<file path="config.mk">
export PLATFORM = ihp-sg13g2
export DESIGN_NAME = motoro3_line_step_runner
export DESIGN_NICKNAME = d
export VERILOG_FILES = /design/src/rtl/motoro3_line_step_runner.sv
export SDC_FILE = /design/constraint.sdc
export NUM_CORES = 1
export LEC_CHECK = 0
export ABC_AREA = 0
export BUFFER_PORTS_ARGS = -buffer_cell sg13g2_buf_2
export CAP_MARGIN = 20
export CORE_ASPECT_RATIO = 0.9
export CORE_MARGIN = 20
export CORE_UTILIZATION = 45
export DETAILED_ROUTE_END_ITERATION = 10
export MAX_ROUTING_LAYER = Metal4
export PLACE_DENSITY = 0.66
export SLEW_MARGIN = 20
export SYNTH_ARGS = -nofsm -noshare
export SYNTH_HDL_FRONTEND = slang
export SYNTH_SLANG_ARGS = --single-unit
</file>
<file path="constraint.sdc">
create_clock -name clk -period 1.9 [get_ports clk]
set_input_delay 0.095 -clock clk [delete_from_list [all_inputs] [get_ports clk]]
set_output_delay 0.095 -clock clk [all_outputs]
set_load 0.01 [all_outputs]
</file>
<file path="src/rtl/motoro3_line_step_runner.sv">
// Step sequencer for one motor phase: presents lcStep to the line-parameter
// calculator, then emits slLen PWM periods of plLen clocks before advancing.
module motoro3_line_step_runner #(
    parameter int unsigned STEP_LAST = 15,
    parameter int unsigned STEP_W    = 4
) (
    input  logic              clk,
    input  logic              nRst,
    input  logic              start,
    input  logic              stop,
    input  logic [15:0]       pwmDuty,
    input  logic [15:0]       plLen,
    input  logic [15:0]       slLen,
    output logic [STEP_W-1:0] lcStep,
    output logic              pwmOut,
    output logic              busy,
    output logic              stepDone,
    output logic              roundDone
);

    localparam int unsigned CNT_W = 16;

    typedef enum logic [1:0] {
        S_IDLE = 2'd0,
        S_LOAD = 2'd1,
        S_RUN  = 2'd2
    } state_t;

    state_t            r_state,      w_state_nxt;
    logic [CNT_W-1:0]  r_pl_len,     w_pl_len_nxt;
    logic [CNT_W-1:0]  r_sl_len,     w_sl_len_nxt;
    logic [CNT_W-1:0]  r_duty,       w_duty_nxt;
    logic [CNT_W-1:0]  r_period_cnt, w_period_cnt_nxt;
    logic [CNT_W-1:0]  r_rep_cnt,    w_rep_cnt_nxt;
    logic [STEP_W-1:0] r_lc_step,    w_lc_step_nxt;
    logic              r_pwm,        w_pwm_nxt;
    logic              r_busy,       w_busy_nxt;
    logic              r_step_done,  w_step_done_nxt;
    logic              r_round_done, w_round_done_nxt;

    logic [CNT_W-1:0]  w_pl_eff;
    logic [CNT_W-1:0]  w_duty_eff;
    logic [STEP_W-1:0] w_lc_step_inc;
    logic              w_last_step;
    logic              w_period_end;
    logic              w_step_end;

    // Calculator outputs are sanitised at LOAD: zero period becomes one clock,
    // duty saturates at the period so the line can be held fully high.
    assign w_pl_eff      = (plLen == '0) ? CNT_W'(1) : plLen;
    assign w_duty_eff    = (pwmDuty > w_pl_eff) ? w_pl_eff : pwmDuty;
    assign w_last_step   = (r_lc_step == STEP_W'(STEP_LAST));
    assign w_lc_step_inc = w_last_step ? '0 : r_lc_step + STEP_W'(1);
    assign w_period_end  = (r_period_cnt == r_pl_len - CNT_W'(1));
    assign w_step_end    = w_period_end && (r_rep_cnt == r_sl_len - CNT_W'(1));

    always_ff @(posedge clk or negedge nRst) begin
        if (!nRst) begin
            r_state      <= S_IDLE;
            r_pl_len     <= '0;
            r_sl_len     <= '0;
            r_duty       <= '0;
            r_period_cnt <= '0;
            r_rep_cnt    <= '0;
            r_lc_step    <= '0;
            r_pwm        <= 1'b0;
            r_busy       <= 1'b0;
            r_step_done  <= 1'b0;
            r_round_done <= 1'b0;
        end else begin
            r_state      <= w_state_nxt;
            r_pl_len     <= w_pl_len_nxt;
            r_sl_len     <= w_sl_len_nxt;
            r_duty       <= w_duty_nxt;
            r_period_cnt <= w_period_cnt_nxt;
            r_rep_cnt    <= w_rep_cnt_nxt;
            r_lc_step    <= w_lc_step_nxt;
            r_pwm        <= w_pwm_nxt;
            r_busy       <= w_busy_nxt;
            r_step_done  <= w_step_done_nxt;
            r_round_done <= w_round_done_nxt;
        end
    end

    always_comb begin
        w_state_nxt      = r_state;
        w_pl_len_nxt     = r_pl_len;
        w_sl_len_nxt     = r_sl_len;
        w_duty_nxt       = r_duty;
        w_period_cnt_nxt = r_period_cnt;
        w_rep_cnt_nxt    = r_rep_cnt;
        w_lc_step_nxt    = r_lc_step;
        w_pwm_nxt        = 1'b0;
        w_step_done_nxt  = 1'b0;
        w_round_done_nxt = 1'b0;

        case (r_state)
            S_IDLE: begin
                if (start && !stop) begin
                    w_state_nxt = S_LOAD;
                end
            end
            S_LOAD: begin
                w_pl_len_nxt     = w_pl_eff;
                w_sl_len_nxt     = slLen;
                w_duty_nxt       = w_duty_eff;
                w_period_cnt_nxt = '0;
                w_rep_cnt_nxt    = '0;
                // A step with zero repetitions is consumed here without running.
                if (slLen == '0) begin
                    w_step_done_nxt  = 1'b1;
                    w_round_done_nxt = w_last_step;
                    w_lc_step_nxt    = w_lc_step_inc;
                end else begin
                    w_state_nxt = S_RUN;
                end
            end
            S_RUN: begin
                w_pwm_nxt        = (r_period_cnt < r_duty);
                w_period_cnt_nxt = r_period_cnt + CNT_W'(1);
                if (w_period_end) begin
                    w_period_cnt_nxt = '0;
                    w_rep_cnt_nxt    = r_rep_cnt + CNT_W'(1);
                    if (w_step_end) begin
                        w_step_done_nxt  = 1'b1;
                        w_round_done_nxt = w_last_step;
                        w_lc_step_nxt    = w_lc_step_inc;
                        w_state_nxt      = S_LOAD;
                    end
                    // Stop only lands on a period boundary, after any step advance.
                    if (stop) begin
                        w_state_nxt = S_IDLE;
                        w_pwm_nxt   = 1'b0;
                    end
                end
            end
            default: begin
                w_state_nxt = S_IDLE;
            end
        endcase
    end

    assign w_busy_nxt = (w_state_nxt != S_IDLE);

    assign lcStep    = r_lc_step;
    assign pwmOut    = r_pwm;
    assign busy      = r_busy;
    assign stepDone  = r_step_done;
    assign roundDone = r_round_done;

endmodule

</file>
### Yosys cells after proc, flatten, opt, wreduce, memory -nomap -nowiden

Index checks and enable logic that the tools add are counted.

| cells by class | value |
|---|---|
| add/sub/neg operators | 5 |
| order comparisons | 2 |
| equality and inequality tests | 8 |
| mux-type cells | 28 |
| reduce and logical (&&, ||, !) cells | 10 |

Operators with widths:

| cell | number |
|---|---|
| 2-to-1 mux 16 bit | 4 |
| case mux 16 bit (2 select lines) | 2 |
| adder 16 x 1 -> 16 bit, second input constant | 2 |
| equality test 16 bit | 2 |
| zero test 16 bit | 2 |
| subtractor 16 x 1 -> 16 bit, second input constant | 2 |
| > comparator 16 bit | 1 |
| less-than comparator 16 bit | 1 |
| 2-to-1 mux 4 bit | 4 |
| 2-to-1 mux 2 bit | 5 |
| 2-to-1 mux 1 bit | 9 |
| case mux 4 bit (2 select lines) | 1 |
| inequality test 2 bit, second input constant | 3 |
| case mux 2 bit (3 select lines) | 1 |
| adder 4 x 1 -> 4 bit, second input constant | 1 |
| equality test 4 bit, second input constant | 1 |
| case mux 1 bit (2 select lines) | 2 |
| AND reduction 4 bit | 1 |
| nonzero test 2 bit | 2 |
| equality test 2 x 1 -> 1 bit, second input constant | 1 |
| equality test 2 bit, second input constant | 1 |
| logical AND 1 bit | 2 |
| zero test 2 bit | 1 |
| AND reduction 2 bit | 1 |
| zero test 1 bit | 1 |

| storage, ports and cells | value |
|---|---|
| bits in registers | 90 |
| output and inout port bits | 8 |
| word-level logic and storage cells | 64 |

### Longest topological paths before layout

Gate-level depths: netlist of the first run.

| depth | value |
|---|---|
| depth after elaboration | 8 |
| gate-level depth with buffers | 12 |
| mapped depth without buffers | 8 |

### Worst setup path after synthesis of the first run

OpenSTA, ideal clock, no wires.

| timing | value |
|---|---|
| path kind | reg-to-reg |
| start point | register r_pl_len[1] |
| end point | register r_period_cnt[9] |
| setup time | 119 ps |
| arrival | 1665 ps |
| data required time | 1781 ps |
| slack | 116 ps |
| stages on the path, launching flop included | 13 |
| buffers on the path | 4 |
| period minus slack after synthesis | 1784 ps |
| path through | dfrbpq_1 buf_8 nor4_2 nand4_1 nor3_2 mux2_2 nand4_1 buf_4 o21ai_1 buf_4 buf_8 o21ai_1 a21o_1 |

| between the ends | value |
|---|---|
| longest elaborated chain between the ends | 4 |

Ends and longest elaborated chain:

| what | RTL line | text |
|---|---|---|
| start, declared | 30 | `logic [CNT_W-1:0] r_pl_len, w_pl_len_nxt;` |
| start signal, assigned | 72 | `r_pl_len <= w_pl_len_nxt;` |
| subtractor 16 x 1 -> 16 bit | 54 | `assign w_period_end = (r_period_cnt == r_pl_len - CNT_W'(1));` |
| equality test 16 bit | 54 |  |
| 2-to-1 mux 16 bit | 121 | `if (w_period_end) begin` |
| case mux 16 bit (2 select lines) | 97 | `case (r_state)` |
| end signal, assigned | 75 | `r_period_cnt <= w_period_cnt_nxt;` |
| end, declared | 33 | `logic [CNT_W-1:0] r_period_cnt, w_period_cnt_nxt;` |

Every way passes these cells.
A chain may end at the register's enable or synchronous reset.

### Final worst setup path of the first run

| timing | value |
|---|---|
| start point | register r_sl_len[9] |
| end point | register r_lc_step[1], in the netlist lcStep[1] |

| between the ends | value |
|---|---|
| longest elaborated chain between the ends | 5 |

Ends and longest elaborated chain:

| what | RTL line | text |
|---|---|---|
| start, declared | 31 | `logic [CNT_W-1:0] r_sl_len, w_sl_len_nxt;` |
| start signal, assigned | 73 | `r_sl_len <= w_sl_len_nxt;` |
| subtractor 16 x 1 -> 16 bit | 55 | `assign w_step_end = w_period_end && (r_rep_cnt == r_sl_len - CNT_W'(1));` |
| equality test 16 bit | 55 |  |
| logical AND 1 bit | 55 |  |
| inequality test 2 bit (no source line) | n/a |  |
| AND reduction 4 bit (no source line) | n/a |  |
| end signal, assigned | 77 | `r_lc_step <= w_lc_step_nxt;` |
| end, declared | 35 | `logic [STEP_W-1:0] r_lc_step, w_lc_step_nxt;` |

Every way passes these cells.

==> impl_metrics.tcl, run 1 <==
set metrics [dict create \
    grt_max_degree 17 \
    rr_worst_depth 11 \
    r2r-end "lcStep[1]" \
    synth_area_sq_mm 0.0115 \
    synth_top_area_cell "dfrbpq_1" \
    synth_compound_area_frac 0.119 \
    avgSynthCellArea_sq_um 15.1 \
    cts_root_buf "buf_8" \
    fp.coreArea_sq_mm 0.0248 \
    r2r_start "r_sl_len[9]" \
    clock_latency_ps 300 \
    yosysWarnings 1 \
    slew_viol_final 0 \
    yosys.area_share.simple 0.260 \
    min_period_over_period 0.961 \
    grt-ovfl-total 0 \
    rrSetupSlack_ps 70 \
    hold_start "stop" \
    synth_mux_area_frac 0.117 \
    critPathArrivalTime_ps 1990 \
    synth_xor_area_frac 0.0442 \
    htree_levels 4 \
    pwr-share-clk 0.240 \
    port-buffer-count 59 \
    critPathMaxFanout 6 \
    syn2layout_area_growth_pct 17.7 \
    cp.required_ps 2070 \
    syn_nets 812 \
    die_area_sq_mm 0.0399 \
    cts_max_path_buffers 2 \
    synthTopCellsByArea "dfrbpq_1, mux2_1, o21ai_1, buf_1, nand2b_1" \
    synth_comb_area_leader "simple AND/OR/NAND/NOR gates" \
    antenna_found_initial 0 \
    post-synth-top-count-cell "dfrbpq_1" \
    seq_power_share 0.486 \
    drv_fanout 1 \
    p_switching_uw 2000 \
    fmax_ghz 0.548 \
    synthCells 760 \
    ys_ff_latch 90 \
    cts_tree "built" \
    start_kind "flip-flop" \
    ant_nets 0 \
    path_class "flip-flop to flip-flop" \
    cts.clk_slew.worst_paths_ps 30 \
    drtIter0Drc 316 \
    worstMarginPinSlew_ps 361 \
    drive_above_1_share 0.135 \
    hold_ws_ps 48.8 \
    diodes 0 \
    drc 0 \
    yosysTopAreaCellShare 0.384 \
    hold_depth 4 \
    min-delay-path-class "input pin to flip-flop" \
    cts_buffers 17 \
    peakVddDrop_uv 4060 \
    yosysSeqAreaShare 0.384 \
    clock-sinks 90 \
    p_per_area_mw_per_mm2 569 \
    num_rows 39 \
    violations "fanout limit" \
    synth_cell_types 33 \
    vias_per_cell 6.51 \
    yosys_most_used_dff "dfrbpq_1" \
    taps 0 \
    fin_worst_skew_ps 6.22 \
    fillers 1356 \
    pre_cts_ws_ps 4.56 \
    synthTopCellsByCount "dfrbpq_1, mux2_1, o21ai_1" \
    fp.dieW_um 208 \
    grt_pass1_vias 5672 \
    p_int_uw 5700 \
    grt_first_pass_wirelength_um 36500 \
    finalHoldViolations 0 \
    min_period_ps 1830 \
    track_usage 0.109 \
    switching_share 0.260 \
    maxCapViolCount 0 \
    ff_latch_area_sq_mm 0.00442 \
    fin_ws_ps 74.6 \
    combPwrFrac 0.274 \
    cellLeakagePower_uw 0.791 \
    dpl.hpwl_um 18600 \
    outcome "finished, violations left" \
    gp_congestion 0.618 \
    io_pins 60 \
    wl_um 23800 \
    initial_core_util 0.464 \
    die_height_um 192 \
    setup_violations 0 \
    multiInputGateArea_sq_mm 0.00626 \
    first_pass_iters 5 \
    wire_per_inst_um 26.4 \
    worstSetupEndpointType "flip-flop" \
    fin_nets 949 \
    min_to "r_state[0]" \
    vias 5869 \
    slew_headroom 0.856 \
]
## kinds of logic after synthesis
group           count (synthesis)
buf+inv                       109
compound gates                133
simple gates                  319
xor+xnor                       35
flops                          90
mux                            74
## layout by cell type, fill, tap and decap left out, types with 3 or more instances in the layout
cell type	instances
and4_1	6
dfrbpq_2	7
buf_2	79
and3_1	4
dlygate4sd3_1	32
nand2b_1	43
mux2_1	71
mux2_2	3
buf_8	3
nor2_1	37
nor3_1	32
a21o_1	14
xnor2_1	23
a22oi_1	16
nand4_1	14
and2_1	16
nor4_2	7
buf_1	74
inv_1	44
nor2b_1	42
or2_1	6
a221oi_1	16
a21oi_1	18
nor4_1	22
nand2_1	47
buf_16	16
dfrbpq_1	83
nand3_1	22
o21ai_1	69
or3_1	6
nand3b_1	9
xor2_1	12
## layer usage
metal,track usage,vias to the layer above,wire [um]
Metal1,-,2996,-
Metal2,0.192,2689,12200
Metal3,0.127,184,10600
Metal4,0.00322,0,1000
Metal5,-,-,0
## what timing repair did
item	in CTS	in global routing
pin swaps	0	15
setup buffers	1	16
resized for setup	0	24
hold endpoints to repair	18	13
endpoints found under the setup margin	1	45
hold buffers	19	13
cloned	0	0
## stage by stage
step	util	setup TNS, ps	area (sq um)	total power (uW)	std cells
2_1_floorplan	-	0	11500	5270	760
3_3_place_gp	0.485	0	12000	5640	829
3_5_place_dp	0.485	0	12000	5740	829
4_1_cts	0.529	0	13100	7640	872
5_1_grt	0.546	-779	13500	8080	901
6_report	0.546	0	13500	7700	901
## cell type report
class,count,share of cell area
clock inverter,6,0.00241
timing repair buffer,189,0.137
sequential,90,0.327
clock buffer,17,0.0554
inverter,38,0.0153
multi-input combinational,561,0.463
## power by group through the flow
stage | Clock, uW | Combinational, uW | Sequential (uW)
2_1_floorplan | 0 | 1720 | 3560
4_1_cts | 1880 | 2020 | 3740
3_3_place_gp | 0 | 1910 | 3730
5_1_grt | 1980 | 2310 | 3800
3_5_place_dp | 0 | 1980 | 3760
6_report | 1850 | 2110 | 3740
## flip-flops by register name, summed over array words and instances, names as in the netlist
name	cells
busy	1
lcStep	4
pwmOut	1
r_duty	16
r_period_cnt	16
r_pl_len	16
r_rep_cnt	16
r_sl_len	16
r_state	2
roundDone	1
stepDone	1
## worst max-delay path by stage
stage	endpoint	from	slack (ps)
after CTS	lcStep[2]	r_sl_len[1]	30
final	lcStep[1]	r_sl_len[9]	70
after detailed placement	lcStep[2]	r_period_cnt[12]	5
after global routing	r_period_cnt[10]	r_pl_len[1]	-70
after global placement	lcStep[2]	r_period_cnt[12]	90
after floorplan	r_period_cnt[9]	r_pl_len[1]	120
## critical path, cell delays in order, from the launching register on
cell and delay (ps):
dfrbpq_1 210, nor3_1 190, nand4_1 210, nor3_1 190, mux2_1 170, nand3b_1 90, buf_4 100, nor4_2 140
buf_2 150, buf_1 90, nand3b_1 70, nand4_1 90
(Power assumes the default switching activity.)
==> inputs of run 2 (changes only) <==
Settings changed: CORE_UTILIZATION 45 to 48, PLACE_DENSITY 0.66 to 0.7.
==> run 2 against run 1 <==
  * Clock skew up 2.5 ps
  * Highest routed layer unchanged
  * Flip-flop and latch count stayed put
  * Register-to-register slack about the same
  * Critical path depth did not move
  * Combinational power shrank 2%
  * Sequential power about the same
  * Largest cell class unchanged
  * Design area is 2.6% lower
  * The run still ends with fanout limit unresolved
  * Non-clock buffer count fell by 24
  * Utilization up 1.7 points
  * Final cell count decreased by 2.7%
==> impl_metrics.tcl, run 2 (synthesized netlist as in run 1, its figures left out) <==
set metrics [dict create \
    outcome "finished, violations left" \
    violations "fanout limit" \
    grt_max_degree 17 \
    slew_viol_final 0 \
    drtIter0Drc 458 \
    combPwrFrac 0.270 \
    p_int_uw 5640 \
    grt-ovfl-total 0 \
    p_switching_uw 2010 \
    wl_metal2_um 12100 \
    rrSetupSlack_ps 90 \
    min_period_ps 1810 \
    rsz0062_at_grt "yes" \
    layout_common_cells "dfrbpq_1, buf_2, mux2_1, buf_1, o21ai_1" \
    slew_headroom 0.841 \
    drive_above_1_share 0.117 \
    r2r-end "r_period_cnt[4]" \
    p_per_area_mw_per_mm2 581 \
    grt_first_pass_wirelength_um 36700 \
    clock_latency_ps 300 \
    worstMarginPinSlew_ps 399 \
    crit_start "r_pl_len[4]" \
    antenna_found_initial 0 \
    crit_end "r_period_cnt[4]" \
    worstSetupEndpointType "flip-flop" \
    io_pins 60 \
    maxCapViolCount 0 \
    path_class "flip-flop to flip-flop" \
    fin_nets 925 \
    grt_pass1_vias 5640 \
    start_kind "flip-flop" \
    utilization 0.563 \
    fin_tns_setup_ps 0 \
    port-buffer-count 59 \
    place_area_sq_mm 0.0120 \
    first_pass_iters 5 \
    gp_congestion 0.657 \
    finalHoldViolations 0 \
    num_rows 38 \
    die_area_sq_mm 0.0379 \
    dpl.hpwl_um 18400 \
    track_usage 0.116 \
    hold_ws_ps 13.7 \
    cts_root_buf "buf_8" \
    cts_tree "built" \
    route.metal3.wl_um 10100 \
    dr_wl_metal4_um 1130 \
    min-delay-path-class "input pin to flip-flop" \
    setup_violations 0 \
    r2r_start "r_pl_len[4]" \
    cts_buffers 17 \
    ant_nets 0 \
    peakVddDrop_uv 5620 \
    drv_fanout 1 \
    design_area_sq_mm 0.0132 \
    cellLeakagePower_uw 0.725 \
    drc 0 \
    wire_per_inst_um 26.6 \
    syn2layout_area_growth_pct 14.6 \
    critPathArrivalTime_ps 1990 \
    fp.dieW_um 203 \
    seq_power_share 0.487 \
    initial_core_util 0.492 \
    final_common_cell "dfrbpq_1" \
    fmax_ghz 0.552 \
    rr_worst_depth 11 \
    wl_um 23300 \
    min_period_over_period 0.953 \
    cp.required_ps 2080 \
    vias 5830 \
    diodes 0 \
    fin_total_pwr_uw 7650 \
    clock-sinks 90 \
    htree_levels 4 \
    fp.coreArea_sq_mm 0.0234 \
    fin_worst_skew_ps 8.67 \
    taps 0 \
    die_height_um 187 \
    vias_per_cell 6.65 \
    pwr-share-clk 0.243 \
    switching_share 0.263 \
    cts_max_path_buffers 2 \
    cts.clk_slew.worst_paths_ps 30 \
    critPathMaxFanout 5 \
]
run 2: cell count changes in the layout (fill, tap and decap cells not counted), sizes merged:
| cell | delta |
|---|---|
| buf | -13 |
| dlygate4sd3 | -11 |
run 2: cell type report:
type	instances	area, sq um
Fill cell	1236	10200
Multi-Input combinational cell	561	6250
Sequential cell	90	4410
Timing Repair Buffer	165	1530
Clock buffer	17	749
Inverter	38	207
Clock inverter	6	32.7
run 2: what timing repair did:
action / 4_1_cts / 5_1_grt
hold buffers: 18 / 3
setup endpoints to repair: 4 / 24
hold endpoints to repair: 17 / 3
resized for setup: 0 / 7
setup buffers: 3 / 4
pin swaps: 1 / 4
run 2: per-layer routing:
layer | share of wire | track usage | vias to the layer above
Metal5 | 0 | - | -
Metal4 | 0.049 | 0.00156 | 0
Metal1 | - | - | 2945
Metal2 | 0.52 | 0.219 | 2672
Metal3 | 0.43 | 0.125 | 213
run 2: how the worst min path moves through the flow:
| stage | from | end | slack [ps] | cells after the start |
|---|---|---|---|---|
| floorplan | nRst | busy | 190 | 0 |
| finish | plLen[5] | r_pl_len[5] | 10 | 3 |
| global route | plLen[7] | r_pl_len[7] | 7 | 2 |
| detailed placement | slLen[0] | r_sl_len[0] | 280 | 3 |
| CTS | plLen[5] | r_pl_len[5] | 3 | 3 |
| global placement | slLen[0] | r_sl_len[0] | 270 | 3 |
run 2: power groups by stage:
stage | Sequential [uW] | Combinational [uW] | Clock, uW
5_1_grt | 3780 | 2260 | 1960
3_5_place_dp | 3750 | 1980 | 0
6_report | 3720 | 2070 | 1860
2_1_floorplan | 3560 | 1720 | 0
3_3_place_gp | 3720 | 1870 | 0
4_1_cts | 3720 | 2030 | 1890
run 2: stage by stage:
stage | std cells | worst slack, ps
after global placement | 825 | 52.8
final | 877 | 89.6
after CTS | 870 | 4.48
after global routing | 877 | -13.6
after detailed placement | 826 | -68.9
after floorplan | 760 | 116
run 2: critical path, stage by stage (launching register included):
cell and delay [ps]:
dfrbpq_1 210, nor3_1 170, nand4_1 220, nor3_2 110, mux2_2 140, nand4_1 180
o21ai_1 130, buf_2 110, buf_1 80, buf_1 120, o21ai_1 90, mux2_1 120
==> inputs of run 3 (changes only) <==
Settings changed: ABC_AREA 0 to 1, PLACE_DENSITY 0.7 to 0.71.
==> run 3 against run 2 <==
  * The flow finishes with violations (fanout limit, setup timing)
  * Count of clock-buffer cells in the layout increased by 9
  * Fmax decreased by 14%
  * Final cell count increased by 14%
  * Combinational power decreased by 90%
  * Critical path depth increased by 5
  * Flip-flop and latch count unchanged
  * Critical endpoint is now stepDone
  * Register-to-register slack got worse by 290 ps
  * Power decreased by 40%
  * Worst setup slack got worse by 290 ps
  * Clock skew decreased by 1.7 ps
==> impl_metrics.tcl, run 3 <==
set metrics [dict create \
    die_height_um 179 \
    clock_latency_ps 300 \
    io_pins 60 \
    drtIter0Drc 255 \
    first_pass_iters 4 \
    htree_levels 4 \
    wire_per_inst_um 20.1 \
    fin_nets 1036 \
    die_area_sq_mm 0.0348 \
    pre_cts_ws_ps -121 \
    syn_nets 839 \
    peakVddDrop_uv 5430 \
    rsz0062_at_grt "yes" \
    diodes 0 \
    syn2layout_area_growth_pct 26.9 \
    min-delay-path-class "input pin to flip-flop" \
    multiInputGateArea_sq_mm 0.00526 \
    maxCapViolCount 0 \
    synth_cell_types 30 \
    taps 0 \
    hold_ws_ps 14.7 \
    slew_headroom 0.848 \
    synthTopCellsByArea "dfrbpq_1, nand2_1, o21ai_1, inv_1, nor2_1" \
    cellLeakagePower_uw 0.571 \
    gp_congestion 0.693 \
    fillers 1131 \
    rrSetupSlack_ps -200 \
    drv_fanout 1 \
    crit_start "r_pl_len[1]" \
    grt_max_degree 17 \
    synthCells 787 \
    fp.dieW_um 194 \
    worstMarginPinSlew_ps 381 \
    min_period_ps 2100 \
    dpl.hpwl_um 15200 \
    fin_ws_ps -196 \
    path_class "flip-flop to flip-flop" \
    grt_pass1_vias 5504 \
    start_kind "flip-flop" \
    r2r_start "r_pl_len[1]" \
    slew_viol_final 0 \
    min_period_over_period 1.10 \
    wl_um 20000 \
    fp.coreArea_sq_mm 0.0210 \
    cts_buffers 17 \
    synthTopCellsByCount "nand2_1, inv_1, dfrbpq_1" \
    grt_first_pass_wirelength_um 32100 \
    vias_per_cell 5.45 \
    synth_top_area_cell "dfrbpq_1" \
    final_common_cell "nand2_1" \
    ff_latch_area_sq_mm 0.00441 \
    outcome "finished, violations left" \
    clock-sinks 90 \
    fmax_ghz 0.477 \
    avgSynthCellArea_sq_um 13.1 \
    critPathMaxFanout 5 \
    grt-ovfl-total 0 \
    cp.required_ps 2080 \
    cts_root_buf "buf_8" \
    p_per_area_mw_per_mm2 349 \
    yosys_most_used_dff "dfrbpq_1" \
    track_usage 0.109 \
    ys_ff_latch 90 \
    finalHoldViolations 0 \
    vias 5431 \
    cts_max_path_buffers 2 \
    cts.clk_slew.worst_paths_ps 30 \
    num_rows 36 \
    layout_common_cells "nand2_1, inv_1, buf_1" \
    worstSetupEndpointType "flip-flop" \
    antenna_found_initial 0 \
    critPathArrivalTime_ps 2280 \
    post-synth-top-count-cell "nand2_1" \
    cts_tree "built" \
    violations "fanout limit, setup timing" \
    fin_worst_skew_ps 6.94 \
    drive_above_1_share 0.169 \
    yosysWarnings 1 \
    synth_area_sq_mm 0.0103 \
    initial_core_util 0.491 \
    drc 0 \
    port-buffer-count 59 \
    yosysSeqAreaShare 0.428 \
    ant_nets 0 \
    yosysTopAreaCellShare 0.428 \
    hold_start "pwmDuty[15]" \
    setup_violations 42 \
]
run 3: logic make-up (layout without fill, tap and decap cells):
family,Yosys count,count (layout),synth area share
flops,90,90,0.428
compound gates,123,123,0.113
mux,8,8,0.0141
simple gates,392,392,0.311
buf+inv,136,346,0.0798
xor+xnor,38,38,0.0535
run 3: worst max-delay path, cell delays in order (launching register included):
cell      delay, ps
dfrbpq_2        180
nor2_2           80
nand4_1         140
nor3_2          130
nand4_1         180
nor3_2          150
nand3_1         160
buf_2           130
nand2_2          50
xnor2_1          90
nor2b_2         130
nand3_1         110
buf_2           130
a21oi_2         120
nand2_2         110
buf_1            90
inv_1            20
run 3: where the power goes:
part,internal (uW),switching (uW)
combinational,93.1,112
sequential,2440,4.03
clock,1320,599
run 3: metal layers:
| metal | wire [um] | track usage | up-vias |
|---|---|---|---|
| Metal5 | 0 | - | - |
| Metal2 | 10500 | 0.198 | 2309 |
| Metal3 | 8770 | 0.124 | 120 |
| Metal1 | - | - | 3002 |
| Metal4 | 802 | 0.000926 | 0 |
run 3: final cells by class:
type / count / share of cell area
Timing Repair Buffer: 198 / 0.147
Multi-Input combinational cell: 561 / 0.402
Inverter: 116 / 0.0486
Clock inverter: 6 / 0.00250
Sequential cell: 90 / 0.338
Clock buffer: 26 / 0.0623
run 3: path summary, 6_finish.rpt:
check                                  end  cells after the start
max in group asynchronous  r_period_cnt[1]                      3
max                               stepDone                     16
min                             r_duty[15]                      3
min reg2reg                      r_duty[6]                      2
max reg2reg                       stepDone                     16
min in group asynchronous       r_duty[10]                      1
run 3: repair_timing:
item | CTS | global route
resized for setup | 21 | 47
pin swaps | 2 | 12
setup endpoints to repair | 39 | 54
setup buffers | 12 | 8
hold endpoints to repair | 22 | 1
hold buffers | 22 | 1
run 3: through the flow:
step	instances	TNS [ps]	utilization	power [uW]	cell area, sq um
6_report	997	-6070	0.624	4570	13100
5_1_grt	997	-14980	0.624	4710	13100
4_1_cts	990	-2130	0.610	4600	12800
3_5_place_dp	924	-1730	0.544	2640	11400
3_3_place_gp	924	-273	0.544	2630	11400
2_1_floorplan	787	-44.0	-	2530	10300
